$ cat src/rtl/fp_pkg.sv
// Shared definitions for the floating-point post-adder.
// Holds the default field widths, IEEE-754 single constants, bit positions inside
// the 27-bit raw-sum mantissa, and the post-adder FSM state type.
`timescale 1ns/1ps
package fp_pkg;

  localparam int unsigned EXP_W   = 8;
  localparam int unsigned FRAC_W  = 23;
  localparam int unsigned BIAS    = 127;
  localparam int unsigned EXP_MAX = 255;

  // Raw-sum layout: carry | hidden | fraction | guard | round
  localparam int unsigned MANT_W     = FRAC_W + 4;
  localparam int unsigned CARRY_BIT  = FRAC_W + 3;
  localparam int unsigned HIDDEN_BIT = FRAC_W + 2;
  localparam int unsigned LSB_BIT    = 2;
  localparam int unsigned GUARD_BIT  = 1;
  localparam int unsigned ROUND_BIT  = 0;

  typedef enum logic [1:0] {
    StIdle,
    StNorm,
    StRound,
    StDone
  } state_t;

endpackage

$ cat src/rtl/rounder.sv
// Combinational round-to-nearest-even and result packing for the post-adder.
// Ports:
//   sign      - result sign
//   exp       - biased exponent after normalisation (two guard bits above EXP_W)
//   mantis    - normalised mantissa: carry(clear), hidden, fraction, guard, round
//   sticky    - OR of all bits lost below the round bit
//   result    - packed IEEE-754 single
//   overflow  - result saturated to infinity
//   underflow - result is subnormal or zero
`timescale 1ns/1ps
module rounder #(
  parameter int unsigned EXP_W  = 8,
  parameter int unsigned FRAC_W = 23
) (
  input  logic              sign,
  input  logic [EXP_W+1:0]  exp,
  input  logic [FRAC_W+3:0] mantis,
  input  logic              sticky,
  output logic [31:0]       result,
  output logic              overflow,
  output logic              underflow
);
  import fp_pkg::*;

  localparam int unsigned ExpIW = EXP_W + 2;
  localparam int unsigned SigW  = FRAC_W + 1;
  localparam logic [ExpIW-1:0] ExpSat = ExpIW'((1 << EXP_W) - 1);

  logic              inc;
  logic [SigW:0]     sig_rnd;
  logic [ExpIW-1:0]  exp_rnd;
  logic [FRAC_W-1:0] frac;
  logic              hidden;

  always_comb begin
    inc     = mantis[GUARD_BIT] & (mantis[ROUND_BIT] | sticky | mantis[LSB_BIT]);
    // Carry bit of mantis is clear here, so the top bit of sig_rnd is the rounding carry.
    sig_rnd = mantis[FRAC_W+3:2] + {{SigW{1'b0}}, inc};
    exp_rnd = exp;
    frac    = sig_rnd[FRAC_W-1:0];
    hidden  = sig_rnd[FRAC_W];
    if (sig_rnd[SigW]) begin
      exp_rnd = exp + ExpIW'(1);
      frac    = sig_rnd[FRAC_W:1];
      hidden  = 1'b1;
    end

    overflow  = 1'b0;
    underflow = 1'b0;
    if (exp_rnd >= ExpSat) begin
      overflow = 1'b1;
      result   = {sign, {EXP_W{1'b1}}, {FRAC_W{1'b0}}};
    end else if (!hidden) begin
      underflow = 1'b1;
      result    = {sign, {EXP_W{1'b0}}, frac};
    end else begin
      result = {sign, exp_rnd[EXP_W-1:0], frac};
    end
  end

endmodule

$ cat src/rtl/postadder.sv
// Floating-point adder post-processing: normalises a raw significand sum, rounds it to
// nearest-even and packs an IEEE-754 single with overflow/underflow flags.
// Build option: POSTADDER_LZC_EN - when defined, left normalisation completes in one
// cycle using a leading-zero count; otherwise it shifts one bit per cycle.
// Ports:
//   clk, rst_n                  - clock, asynchronous active-low reset
//   in_valid/in_ready           - operand handshake (ready only when idle)
//   in_sign, in_exp, in_mantis  - raw sum sign, biased exponent, carry|hidden|frac|G|R
//   in_loss                     - sticky bit from the alignment shift
//   out_valid/out_ready         - result handshake
//   out_result                  - packed single; out_overflow/out_underflow flags
`timescale 1ns/1ps
module postadder #(
  parameter int unsigned EXP_W  = 8,
  parameter int unsigned FRAC_W = 23
) (
  input  logic              clk,
  input  logic              rst_n,
  input  logic              in_valid,
  output logic              in_ready,
  input  logic              in_sign,
  input  logic [EXP_W-1:0]  in_exp,
  input  logic [FRAC_W+3:0] in_mantis,
  input  logic              in_loss,
  output logic              out_valid,
  input  logic              out_ready,
  output logic [31:0]       out_result,
  output logic              out_overflow,
  output logic              out_underflow
);
  import fp_pkg::*;

  localparam int unsigned MantW     = FRAC_W + 4;
  localparam int unsigned CarryBit  = FRAC_W + 3;
  localparam int unsigned HiddenBit = FRAC_W + 2;
  localparam int unsigned ExpIW     = EXP_W + 2;

  state_t             state_q, state_d;
  logic               sign_q, sign_d;
  logic [ExpIW-1:0]   exp_q, exp_d;
  logic [MantW-1:0]   mant_q, mant_d;
  logic               sticky_q, sticky_d;
  logic [31:0]        result_q, result_d;
  logic               ovf_q, ovf_d;
  logic               unf_q, unf_d;

  logic [31:0]        rnd_result;
  logic               rnd_ovf;
  logic               rnd_unf;

`ifdef POSTADDER_LZC_EN
  logic [ExpIW-1:0]   lzc;
  logic [ExpIW-1:0]   shift_amt;
  logic               found;

  // Leading zeros from the hidden position down, clamped so the exponent stops at 1.
  always_comb begin
    lzc   = '0;
    found = 1'b0;
    for (int i = HiddenBit; i >= 0; i--) begin
      if (!found) begin
        if (mant_q[i]) found = 1'b1;
        else           lzc   = lzc + ExpIW'(1);
      end
    end
    shift_amt = (lzc < exp_q - ExpIW'(1)) ? lzc : exp_q - ExpIW'(1);
  end
`endif

  rounder #(
    .EXP_W  (EXP_W),
    .FRAC_W (FRAC_W)
  ) u_rounder (
    .sign      (sign_q),
    .exp       (exp_q),
    .mantis    (mant_q),
    .sticky    (sticky_q),
    .result    (rnd_result),
    .overflow  (rnd_ovf),
    .underflow (rnd_unf)
  );

  always_comb begin
    state_d  = state_q;
    sign_d   = sign_q;
    exp_d    = exp_q;
    mant_d   = mant_q;
    sticky_d = sticky_q;
    result_d = result_q;
    ovf_d    = ovf_q;
    unf_d    = unf_q;

    unique case (state_q)
      StIdle: begin
        if (in_valid) begin
          sign_d   = in_sign;
          exp_d    = {2'b00, in_exp};
          mant_d   = in_mantis;
          sticky_d = in_loss;
          if (in_mantis == '0) begin
            result_d = {in_sign, 31'b0};
            ovf_d    = 1'b0;
            unf_d    = 1'b0;
            state_d  = StDone;
          end else begin
            state_d = StNorm;
          end
        end
      end

      StNorm: begin
        if (mant_q[CarryBit]) begin
          mant_d   = mant_q >> 1;
          sticky_d = sticky_q | mant_q[0];
          exp_d    = exp_q + ExpIW'(1);
          state_d  = StRound;
        end else if (!mant_q[HiddenBit] && (exp_q > ExpIW'(1))) begin
`ifdef POSTADDER_LZC_EN
          mant_d  = mant_q << shift_amt;
          exp_d   = exp_q - shift_amt;
          state_d = StRound;
`else
          mant_d = mant_q << 1;
          exp_d  = exp_q - ExpIW'(1);
          // Leave once this shift lands the hidden bit or reaches the minimum exponent.
          if (mant_q[HiddenBit-1] || (exp_q == ExpIW'(2))) state_d = StRound;
`endif
        end else begin
          state_d = StRound;
        end
      end

      StRound: begin
        result_d = rnd_result;
        ovf_d    = rnd_ovf;
        unf_d    = rnd_unf;
        state_d  = StDone;
      end

      StDone: begin
        if (out_ready) state_d = StIdle;
      end

      default: state_d = StIdle;
    endcase
  end

  always_ff @(posedge clk or negedge rst_n) begin
    if (!rst_n) begin
      state_q  <= StIdle;
      sign_q   <= 1'b0;
      exp_q    <= '0;
      mant_q   <= '0;
      sticky_q <= 1'b0;
      result_q <= '0;
      ovf_q    <= 1'b0;
      unf_q    <= 1'b0;
    end else begin
      state_q  <= state_d;
      sign_q   <= sign_d;
      exp_q    <= exp_d;
      mant_q   <= mant_d;
      sticky_q <= sticky_d;
      result_q <= result_d;
      ovf_q    <= ovf_d;
      unf_q    <= unf_d;
    end
  end

  assign in_ready      = (state_q == StIdle);
  assign out_valid     = (state_q == StDone);
  assign out_result    = result_q;
  assign out_overflow  = ovf_q;
  assign out_underflow = unf_q;

endmodule

$ cat config.mk
export PLATFORM = ihp-sg13g2
export DESIGN_NAME = postadder
export DESIGN_NICKNAME = d
export VERILOG_FILES = /design/src/rtl/fp_pkg.sv /design/src/rtl/rounder.sv /design/src/rtl/postadder.sv
export SDC_FILE = /design/constraint.sdc
export NUM_CORES = 1
export LEC_CHECK = 0
export BUFFER_PORTS_ARGS = -buffer_cell sg13g2_buf_2
export CAP_MARGIN = 40
export CORE_ASPECT_RATIO = 1.75
export CORE_MARGIN = 20
export CORE_UTILIZATION = 50
export CTS_CLUSTER_DIAMETER = 50
export DETAILED_ROUTE_END_ITERATION = 10
export GPL_TIMING_DRIVEN = 0
export PLACE_DENSITY_LB_ADDON = 0.15
export SYNTH_ARGS = -nofsm -noshare
export SYNTH_HDL_FRONTEND = slang
export SYNTH_SLANG_ARGS = --single-unit
$ cat constraint.sdc
create_clock -name clk -period 1.6 [get_ports clk]
set_input_delay 0.08 -clock clk [delete_from_list [all_inputs] [get_ports clk]]
set_output_delay 0.08 -clock clk [all_outputs]
set_load 0.02 [all_outputs]
==> run summary, run 1 <==
- **number of well taps** 0
- **worst setup path start** mant_q[5]
- **maximum number of pins on one net before global-route repair** 17
- **result of the run** finished with violations
- **DRC violation count after routing** 0
- **die outline area** 33,200 µm²
- **compound-cell area share of the yosys netlist** 23.5%
- **post-synthesis register bit count** 75
- **number of global-route vias before repair** 6,361
- **clk root buf** sg13g2_buf_8
- **count of max-cap constraint violations** 0
- **Final Cycle Share** 113%
- **Metal3 track demand over resource** 15.2%
- **total wire length after detailed routing** 30,200 µm
- **layout filler cell count** 981
- **violated checks** max-fanout violations, negative setup slack
- **effective utilization at floorplan** 51.7%
- **wire length of the first global-routing pass** 44,600 µm
- **fraction of final layout cells with drive strength greater than 1** 22.5%
- **part of the total power dissipated in combinational logic** 44.2%
- **Boundary Pins** 77
- **Setup CP Type** reg2reg
- **Non-Filler Instances** 937
- **skew final** 0.00688 ns
- **TritonCTS clock tree** built
- **WL/cell** 32.2 µm
- **count of input and output buffers** 76
- **setup repair after global routing missed its margin** true
- **chain of cells forming the critical path** buf_8 > nand4_1 > buf_2 > buf_8 > nor3_2 > buf_2 > buf_8 > a21o_1 > nand3_1 > a221oi_1 > buf_4 > buf_8 > buf_16 > a21o_1
- **slowest CP cell** sg13g2_a221oi_1
- **floorplan die height** 227 µm
- **clock latency of the later-clocked register in the worst-skew pair** 0.30 ns
- **Setup crit end** out_result[8]
- **proportion of synthesized area in mux cells** 1.09%
- **xor and xnor fraction of the mapped netlist area** 2.48%
- **Sink Count** 75
- **Clock Power Share** 19.3%
- **Longest Clk Path Bufs** 2
- **main area contributors after synthesis** sg13g2_dfrbpq_1, sg13g2_o21ai_1, sg13g2_a221oi_1
- **hold slack final** 0.0195 ns
- **Netlist cell types** 31
- **gpl congestion** 0.551
- **Yosys Warn Count** 1
- **Largest stage delay, worst path** 0.20 ns
- **pre-CTS worst setup slack** -0.856 ns
- **DIE WIDTH** 147 µm
- **actual transition at the worst max-transition pin** 0.375 ns
- **simple logic cell fraction of the synthesized area** 27.2%
- **commonest cells after routing, fill and taps aside** sg13g2_buf_1, sg13g2_buf_2, sg13g2_o21ai_1
- **launch point of the worst reg-to-reg path** mant_q[5]
- **syn avg cell area** 13.9 µm²
- **grt ovf** 0
- **post-layout net count** 975
- **Worst setup SP type** flop
- **setup slack of the worst register-to-register path** -0.21 ns
- **CP most frequent cell** sg13g2_buf_8
- **worst-case vdd ir drop** 10.9 mV
- **Final Hold Fails** 0
- **leading cell type in the layout, fill and taps excluded** sg13g2_buf_1
- **overall power consumption** 11.2 mW
- **setup slack of the critical path after layout** -0.207 ns
- **gr busiest metal** Metal2
- **Data arrival, critical path** 1.98 ns
- **via-per-instance ratio** 7.25
- **number of nets produced by synthesis** 754
- **# H-tree levels** 4
- **number of cell rows** 48
- **final max-slew violation count** 0
- **Required @ worst endpoint** 1.78 ns
- **cell total after placement** 860
- **max frequency** 554 MHz
- **Syn Inst Count** 713
- **half-perimeter wire length after detailed placement** 22,600 µm
- **fraction of the yosys area taken by sequential cells** 36.9%
- **critical path capture point type** flop
- **reported net switching power** 3.91 mW
- **Synth-to-Final Area Change** 31.3%
- **Core Box Area** 19,200 µm²
- **worst rel slew slack** 85.0%
- **number of DRC markers in iteration 0** 665
- **kind of path behind the tightest hold check** in2reg
- **Routed Antenna Nets** 0
- **overall fraction of global-route tracks in use** 12.0%
- **ant diodes** 0
- **detailed-route via count** 6,790
- **number of clock buffers inserted by TritonCTS** 17
- **final setup vio count** 33
- **Syn Std Cell Area** 9940 µm²
- **cell accounting for the most synthesized area** sg13g2_dfrbpq_1
- **endpoint of the most critical register-to-register path** out_result[8]
- **register share of total power** 36.6%
- **Final Critical Period** 1.81 ns
- **highest fanout seen on the critical path** 8
- **dominant synthesized flop cell** sg13g2_dfrbpq_1
- **GRT Metal2 Usage** 32.9%
- **Yosys top cell area share** 36.9%
- **total power divided by cell area** 859 nW/µm²
- **leakage component of the power** 479 nW
- **antenna violations before repair** 0
- **internal power contribution** 7.31 mW
- **Sw Ratio** 34.8%
- **clock input transition at the sequential cells of the worst setup and hold paths** 0.03 ns
- **max-fanout violation count** 1
- **first drt pass iteration count** 5
- **global-route Metal4 utilization** 2.58%
- **number of cells traversed by the worst register-to-register path** 14
- **dominant combinational cell family by area after synthesis** simple AND/OR/NAND/NOR gates
==> registers in the layout (all words and copies together), names as in the netlist <==
register and flops:
sticky_q 1, mant_q 27, out_overflow 1, exp_q 10
state_q 2, sign_q 1, out_underflow 1, out_result 32
==> per-layer routing <==
| layer | wire length, µm | up-vias |
|---|---|---|
| Metal1 | - | 3084 |
| Metal2 | 14400 | 3145 |
| Metal3 | 11000 | 549 |
| Metal4 | 4670 | 12 |
| Metal5 | 47 | - |
==> final cells by class <==
cell class                      instances  area, µm²  share of cell area (%)
Sequential cell                        75       3710                    28.4
Multi-Input combinational cell        526       5580                    42.7
Timing Repair Buffer                  224       2250                    17.3
Clock inverter                          5       27.2                   0.208
Inverter                               24        132                    1.01
Clock buffer                           17        749                    5.74
Buffer                                 66        611                    4.68
==> cell families (layout without fill, tap and decap cells) <==
logic type,count (synthesis),in the layout
mux,6,6
xor+xnor,17,17
buf+inv,112,336
compound gates,212,212
simple gates,291,291
flops,75,75
==> worst min path at each step <==
stage,from,slack [ns],cells past startpoint,to
global placement,out_overflow,0.28,2,out_overflow
detailed placement,out_overflow,0.28,2,out_overflow
CTS,in_valid,0.003,3,state_q[0]
global route,in_valid,0.02,3,state_q[0]
finish,in_exp[2],0.02,3,exp_q[2]
floorplan,rst_n,0.18,0,exp_q[0]
==> through the flow <==
stage / TNS (ns) / area, µm² / util [%]
floorplan: -0.989 / 9950 / -
global placement: -17.48 / 10600 / 55.3
detailed placement: -37.00 / 11200 / 58.0
CTS: -6.82 / 12600 / 65.7
global route: -7.73 / 13100 / 67.8
finish: -5.23 / 13100 / 67.8
==> Yosys cell counts (9+ instances only) <==
library cell	number
sg13g2_o21ai_1	78
sg13g2_dfrbpq_1	75
sg13g2_buf_1	71
sg13g2_nand2_1	61
sg13g2_a221oi_1	44
sg13g2_nor2_1	39
sg13g2_a21o_1	37
sg13g2_nor3_1	37
sg13g2_and2_1	35
sg13g2_a21oi_1	33
sg13g2_inv_1	24
sg13g2_and3_1	23
sg13g2_nor4_1	21
sg13g2_a22oi_1	20
sg13g2_nand3_1	19
sg13g2_nand4_1	17
sg13g2_xnor2_1	15
sg13g2_buf_2	10
sg13g2_nand2b_1	9
==> critical path, delay by kind of cell, from the launching register on <==
| family | cells | cell delay, ns |
|---|---|---|
| DFF | 1 | 0.19 |
| AOI/OAI and AO/OA | 3 | 0.41 |
| buffers and inverters | 8 | 0.79 |
| and+or+nand+nor | 3 | 0.30 |
==> power by group through the flow <==
stage	clock (mW)	sequential (mW)	combinational (mW)
3_5_place_dp	0	3.90	4.49
6_report	2.16	4.10	4.95
2_1_floorplan	0	4.03	2.76
5_1_grt	2.26	4.16	5.36
3_3_place_gp	0	3.88	4.12
4_1_cts	2.20	4.01	4.73
==> what timing repair did <==
item | in CTS | in global routing
resized for setup | 82 | 65
pin swaps | 26 | 31
hold endpoints to repair | 7 | 0
hold buffers | 7 | 0
setup buffers | 39 | 35
setup endpoints to repair | 69 | 68
Power figures use the tool's default switching activity.
==> run 2, diff against run 1 <==
- BUFFER_PORTS_ARGS: -buffer_cell sg13g2_buf_2 -> -buffer_cell sg13g2_buf_4
==> run 2 against run 1 <==
Compared with the run above: the flow still finishes with violations (max-fanout violations, negative setup slack); design area increased by 8.7%; utilization increased by 5.9 points; critical path depth decreased by 1; clock power about the same; fmax decreased by 3.1%; register-to-register slack got worse by 0.06 ns; worst hold slack improved by 0.019 ns; cell count increased by 5.3%; routed wire length increased by 1.7%.
==> run summary, run 2 (synthesis results as in run 1) <==
- **clock input transition at the sequential cells of the worst setup and hold paths** 0.03 ns
- **count of max-cap constraint violations** 0
- **count of input and output buffers** 76
- **wire length of the first global-routing pass** 43,600 µm
- **worst setup path start** mant_q[24]
- **setup repair after global routing missed its margin** true
- **leading cell type in the layout, fill and taps excluded** sg13g2_buf_1
- **via-per-instance ratio** 7.15
- **Final Cycle Share** 117%
- **Data arrival, critical path** 2.05 ns
- **first drt pass iteration count** 7
- **number of DRC markers in iteration 0** 730
- **fraction of final layout cells with drive strength greater than 1** 22.6%
- **combined buffer and inverter count along the critical path** 7
- **max-fanout violation count** 1
- **FF/Latch Area** 3710 µm²
- **die outline area** 33,200 µm²
- **result of the run** finished with violations
- **ant diodes** 0
- **effective utilization at floorplan** 51.7%
- **antenna violations before repair** 0
- **Final Critical Period** 1.86 ns
- **number of clock buffers inserted by TritonCTS** 17
- **layout filler cell count** 874
- **launch point of the worst reg-to-reg path** mant_q[24]
- **max frequency** 536 MHz
- **Multi-input gate area** 5600 µm²
- **Worst setup SP type** flop
- **Core Box Area** 19,200 µm²
- **chain of cells forming the critical path** buf_8 > buf_16 > nand4_1 > buf_2 > nor4_2 > buf_1 > a21o_1 > nand3_1 > a221oi_1 > buf_4 > buf_8 > buf_16 > a21o_1
- **floorplan die height** 227 µm
- **detailed-route via count** 7,058
- **number of cell rows** 48
- **total power divided by cell area** 816 nW/µm²
- **Synth-to-Final Area Change** 42.7%
- **violated checks** max-fanout violations, negative setup slack
- **number of well taps** 0
- **family with the most delay on the worst path** buffers and inverters
- **worst rel slew slack** 85.0%
- **Boundary Pins** 77
- **commonest cells after routing, fill and taps aside** sg13g2_buf_1, sg13g2_buf_4, sg13g2_o21ai_1
- **Largest stage delay, worst path** 0.22 ns
- **leakage component of the power** 440 nW
- **Non-Filler Instances** 987
- **gpl congestion** 0.550
- **Longest Clk Path Bufs** 2
- **DRC violation count after routing** 0
- **post-layout net count** 1,025
- **highest fanout seen on the critical path** 8
- **Setup CP Type** reg2reg
- **half-perimeter wire length after detailed placement** 22,400 µm
- **slowest CP cell** sg13g2_a221oi_1
- **Sink Count** 75
- **final setup vio count** 32
- **cell total after placement** 861
- **Required @ worst endpoint** 1.78 ns
- **clock latency of the later-clocked register in the worst-skew pair** 0.31 ns
- **final instance area** 14,200 µm²
- **total wire length after detailed routing** 30,700 µm
- **DIE WIDTH** 147 µm
- **Final Hold Fails** 0
- **overall fraction of global-route tracks in use** 11.8%
- **number of global-route vias before repair** 6,266
- **skew final** 0.0284 ns
- **number of flip-flops in the largest register** 32
- **final max-slew violation count** 0
- **Routed Antenna Nets** 0
- **maximum number of pins on one net before global-route repair** 17
- **grt ovf** 0
- **WL/cell** 31.1 µm
- **worst hold start** in_exp[0]
- **setup slack of the critical path after layout** -0.265 ns
- **# H-tree levels** 4
- **critical path capture point type** flop
- **actual transition at the worst max-transition pin** 0.377 ns
- **worst-case vdd ir drop** 7.64 mV
- **total cell area at the placement stage** 11,600 µm²
- **clk root buf** sg13g2_buf_8
- **kind of path behind the tightest hold check** in2reg
- **TritonCTS clock tree** built
==> run 2: final timing paths <==
kind                            slack, ns  depth (start not counted)             end
max in group asynchronous            0.85                          4   out_underflow
min in group asynchronous            0.12                          2       mant_q[4]
worst max-delay path                -0.26                         13  out_result[18]
worst min-delay path                 0.04                          3        exp_q[0]
worst max register to register      -0.26                         13  out_result[18]
worst min register to register       0.30                          2    out_overflow
==> run 2: final cells by class <==
class / instances / area share [%]
timing repair buffer: 273 / 23.4
inverter: 24 / 0.921
sequential: 75 / 26.1
buffer: 67 / 4.71
clock buffer: 17 / 5.28
clock inverter: 5 / 0.192
multi-input combinational: 526 / 39.4
==> run 2: per-stage QoR <==
| stage | setup slack, ns | power, mW | hold slack [ns] | setup TNS [ns] | utilization, % |
|---|---|---|---|---|---|
| 6_report | -0.265 | 11.6 | 0.0390 | -6.05 | 73.7 |
| 5_1_grt | -0.450 | 12.1 | 0.00760 | -10.70 | 73.7 |
| 4_1_cts | -0.197 | 11.2 | 0.00960 | -3.86 | 69.0 |
| 3_5_place_dp | -0.785 | 8.55 | 0.285 | -34.07 | 60.2 |
| 3_3_place_gp | -0.398 | 8.18 | 0.282 | -17.44 | 57.4 |
| 2_1_floorplan | -0.0508 | 6.79 | 0.177 | -0.989 | - |
==> run 2: report_power, final <==
part | internal (mW) | switching (mW)
registers | 3.70 | 0.382
logic | 2.41 | 2.91
clock network | 1.51 | 0.667
total | 7.61 | 3.96
==> run 2: worst register-to-register path: stages, from the launching register on <==
cell             delay, ns
sg13g2_dfrbpq_1       0.18
sg13g2_buf_8          0.08
sg13g2_buf_16         0.07
sg13g2_nand4_1        0.08
sg13g2_buf_2          0.11
sg13g2_nor4_2         0.20
sg13g2_buf_1          0.14
sg13g2_a21o_1         0.13
sg13g2_nand3_1        0.10
sg13g2_a221oi_1       0.22
sg13g2_buf_4          0.18
sg13g2_buf_8          0.09
sg13g2_buf_16         0.07
sg13g2_a21o_1         0.09
==> run 2: per-layer routing <==
metal / track usage [%] / vias up / wire length (µm)
Metal2: 31.9 / 3308 / 14700
Metal5: 0 / - / 156
Metal4: 2.33 / 25 / 4480
Metal1: - / 3190 / -
Metal3: 15.3 / 535 / 11400
==> run 2: timing repair <==
item | CTS | global route
hold buffers | 9 | 15
gates resized for setup | 101 | 58
hold endpoints to repair | 9 | 16
pin swaps | 27 | 32
endpoints found under the setup margin | 68 | 65
setup buffers | 40 | 70
cloned | 0 | 0
==> run 3, diff against run 2 <==
- SYNTH_HIERARCHICAL: default -> 1
==> run 3 against run 2 <==
Compared with the run above: the flow still finishes with violations (max-fanout violations, negative setup slack); routed wire length fell by 9.6%; synthesized cell count fell by 5.6%; synthesized area rose by 0.66%; global-route usage fell by 0.75 points; clock power rose by 3%; register-to-register slack got worse by 0.07 ns; critical path type unchanged.
==> run summary, run 3 <==
- **worst-case vdd ir drop** 18.3 mV
- **clock input transition at the sequential cells of the worst setup and hold paths** 0.03 ns
- **number of cell rows** 48
- **post-synthesis register bit count** 75
- **number of flip-flops in the largest register** 32
- **Final Hold Fails** 0
- **layout filler cell count** 887
- **reported net switching power** 4.44 mW
- **syn avg cell area** 14.9 µm²
- **TritonCTS clock tree** built
- **Required @ worst endpoint** 1.79 ns
- **number of well taps** 0
- **count of max-cap constraint violations** 0
- **number of clock buffers inserted by TritonCTS** 17
- **clk root buf** sg13g2_buf_8
- **setup repair after global routing missed its margin** true
- **fraction of the yosys area taken by sequential cells** 36.7%
- **half-perimeter wire length after detailed placement** 20,300 µm
- **critical path capture point type** flop
- **Sw Ratio** 33.3%
- **Yosys top cell area share** 36.7%
- **actual transition at the worst max-transition pin** 0.463 ns
- **library cell with the highest instance count after synthesis** sg13g2_dfrbpq_1
- **leakage component of the power** 453 nW
- **final max-slew violation count** 0
- **total wire length after detailed routing** 27,800 µm
- **final setup vio count** 34
- **Routed Antenna Nets** 0
- **commonest cells after routing, fill and taps aside** sg13g2_buf_1, sg13g2_buf_4, sg13g2_and2_1, sg13g2_dfrbpq_1, sg13g2_a21oi_1
- **number of global-route vias before repair** 5,861
- **final cell utilization of the core** 73.4%
- **Longest Clk Path Bufs** 2
- **overall fraction of global-route tracks in use** 11.0%
- **DRC violation count after routing** 0
- **dominant synthesized flop cell** sg13g2_dfrbpq_1
- **Synth-to-Final Area Change** 41.8%
- **cell accounting for the most synthesized area** sg13g2_dfrbpq_1
- **detailed-route via count** 6,424
- **violated checks** max-fanout violations, negative setup slack
- **WL/cell** 29.7 µm
- **Setup CP Type** reg2reg
- **number of nets produced by synthesis** 714
- **total power divided by cell area** 939 nW/µm²
- **result of the run** finished with violations
- **hold slack final** 0.0156 ns
- **clock latency of the later-clocked register in the worst-skew pair** 0.31 ns
- **antenna violations before repair** 0
- **post-layout net count** 963
- **fraction of final layout cells with drive strength greater than 1** 28.1%
- **Final Critical Period** 1.94 ns
- **wire length of the first global-routing pass** 41,100 µm
- **DIE WIDTH** 147 µm
- **via-per-instance ratio** 6.88
- **Core Box Area** 19,300 µm²
- **count of input and output buffers** 76
- **skew final** 0.0200 ns
- **worst rel slew slack** 81.6%
- **Syn Std Cell Area** 10,000 µm²
- **leading cell type in the layout, fill and taps excluded** sg13g2_buf_1
- **kind of path behind the tightest hold check** in2reg
- **register share of total power** 32.8%
- **max-fanout violation count** 1
- **max frequency** 516 MHz
- **part of the total power dissipated in combinational logic** 50.4%
- **internal power contribution** 8.89 mW
- **Sink Count** 75
- **floorplan die height** 227 µm
- **Worst setup SP type** flop
- **setup slack of the critical path after layout** -0.339 ns
- **Data arrival, critical path** 2.12 ns
- **highest fanout seen on the critical path** 8
- **# H-tree levels** 4
- **Final Cycle Share** 121%
- **maximum number of pins on one net before global-route repair** 17
- **Boundary Pins** 77
- **first drt pass iteration count** 7
- **Yosys Warn Count** 4
- **main area contributors after synthesis** sg13g2_dfrbpq_1, sg13g2_a21oi_1, sg13g2_a21o_1
- **Clock Power Share** 16.8%
- **gpl congestion** 0.544
- **cell types with the highest counts after synthesis** sg13g2_dfrbpq_1, sg13g2_a21oi_1, sg13g2_and2_1
- **number of DRC markers in iteration 0** 548
- **effective utilization at floorplan** 51.8%
- **Metal4 wire length** 3720 µm
- **routed length on Metal2** 13,600 µm
- **Metal3 wire length** 10,500 µm
- **die outline area** 33,400 µm²
- **grt ovf** 0
- **Netlist cell types** 40
- **ant diodes** 0
- **Syn Inst Count** 673
-- run 3: changes by cell type in the layout (fill, tap and decap cells not counted), moves of 12 or more --
| cell | change |
|---|---|
| sg13g2_a221oi_1 | -16 |
| sg13g2_o21ai_1 | -37 |
| sg13g2_nor2_2 | +21 |
| sg13g2_nand2_1 | -20 |
| sg13g2_a21oi_2 | +12 |
| sg13g2_and2_1 | +15 |
| sg13g2_buf_2 | -19 |
| sg13g2_dlygate4sd3_1 | -20 |
| sg13g2_buf_1 | -24 |
| sg13g2_a21oi_1 | +14 |
-- run 3: timing repair --
action,CTS,global route
hold endpoints to repair,3,1
endpoints found under the setup margin,65,62
gates cloned,0,0
gates resized for setup,82,78
pin swaps,27,34
setup buffers,42,46
hold buffers,3,1
-- run 3: logic make-up (layout without fill, tap and decap cells) --
| kind of cell | Yosys count | in the layout | synth area share [%] |
|---|---|---|---|
| AOI/OAI and AO/OA | 186 | 186 | 20.2 |
| DFF | 75 | 75 | 36.7 |
| and+or+nand+nor | 320 | 320 | 31.1 |
| xor gates and xnor gates | 12 | 12 | 1.74 |
| buffers and inverters | 67 | 328 | 7.89 |
| muxes | 13 | 13 | 2.36 |
-- run 3: cell type report --
cell class,instances,area (µm²),area share (%)
clock buffers,26,815,5.74
flip-flops and latches,75,3720,26.2
repair buffers,233,3020,21.3
clock inverters,5,27.2,0.192
plain buffers,49,737,5.19
multi-input cells,531,5800,40.8
inverters,15,81.6,0.575
-- run 3: final timing paths --
check,start,endpoint,slack (ns),depth (start not counted)
setup / recovery,mant_q[24],out_result[29],-0.34,16
hold / removal,in_exp[5],exp_q[5],0.02,3
setup reg to reg,mant_q[24],out_result[29],-0.34,16
hold reg to reg,sticky_q,sticky_q,0.30,2
max in group asynchronous,rst_n,mant_q[1],0.71,5
min in group asynchronous,rst_n,out_result[7],0.16,2
-- run 3: critical path, cell delays in order (launching register included) --
cell	delay (ns)
sg13g2_dfrbpq_2	0.21
sg13g2_buf_8	0.10
sg13g2_nand3_1	0.14
sg13g2_nor4_2	0.23
sg13g2_buf_1	0.13
sg13g2_buf_1	0.07
sg13g2_buf_1	0.06
sg13g2_buf_1	0.07
sg13g2_buf_1	0.08
sg13g2_buf_1	0.07
sg13g2_buf_1	0.08
sg13g2_nand2_2	0.08
sg13g2_mux2_1	0.14
sg13g2_xnor2_1	0.10
sg13g2_a21o_1	0.13
sg13g2_and2_1	0.07
sg13g2_a21o_1	0.09
-- run 3: stage by stage --
step | TNS, ns | instance area, µm² | instances | total power, mW | setup slack (ns)
global placement | -13.96 | 11200 | 749 | 9.18 | -0.518
floorplan | -2.81 | 10100 | 673 | 7.77 | -0.102
global route | -11.43 | 14200 | 934 | 14.0 | -0.403
detailed placement | -37.31 | 11700 | 822 | 9.70 | -0.859
CTS | -8.20 | 13400 | 895 | 12.5 | -0.303
finish | -9.14 | 14200 | 934 | 13.3 | -0.339
-- run 3: power groups by stage --
stage / clock, mW / combinational (mW) / sequential [mW]
6_report: 2.24 / 6.72 / 4.38
5_1_grt: 2.34 / 7.23 / 4.46
4_1_cts: 2.26 / 5.87 / 4.36
3_5_place_dp: 0 / 5.30 / 4.39
3_3_place_gp: 0 / 4.60 / 4.58
2_1_floorplan: 0 / 3.20 / 4.57
-- run 3: per-layer routing --
layer   global-route usage (%)  share of wire [%]
Metal5                       0              0.043
Metal4                    2.13                 13
Metal3                    14.1                 38
Metal2                    30.2                 49
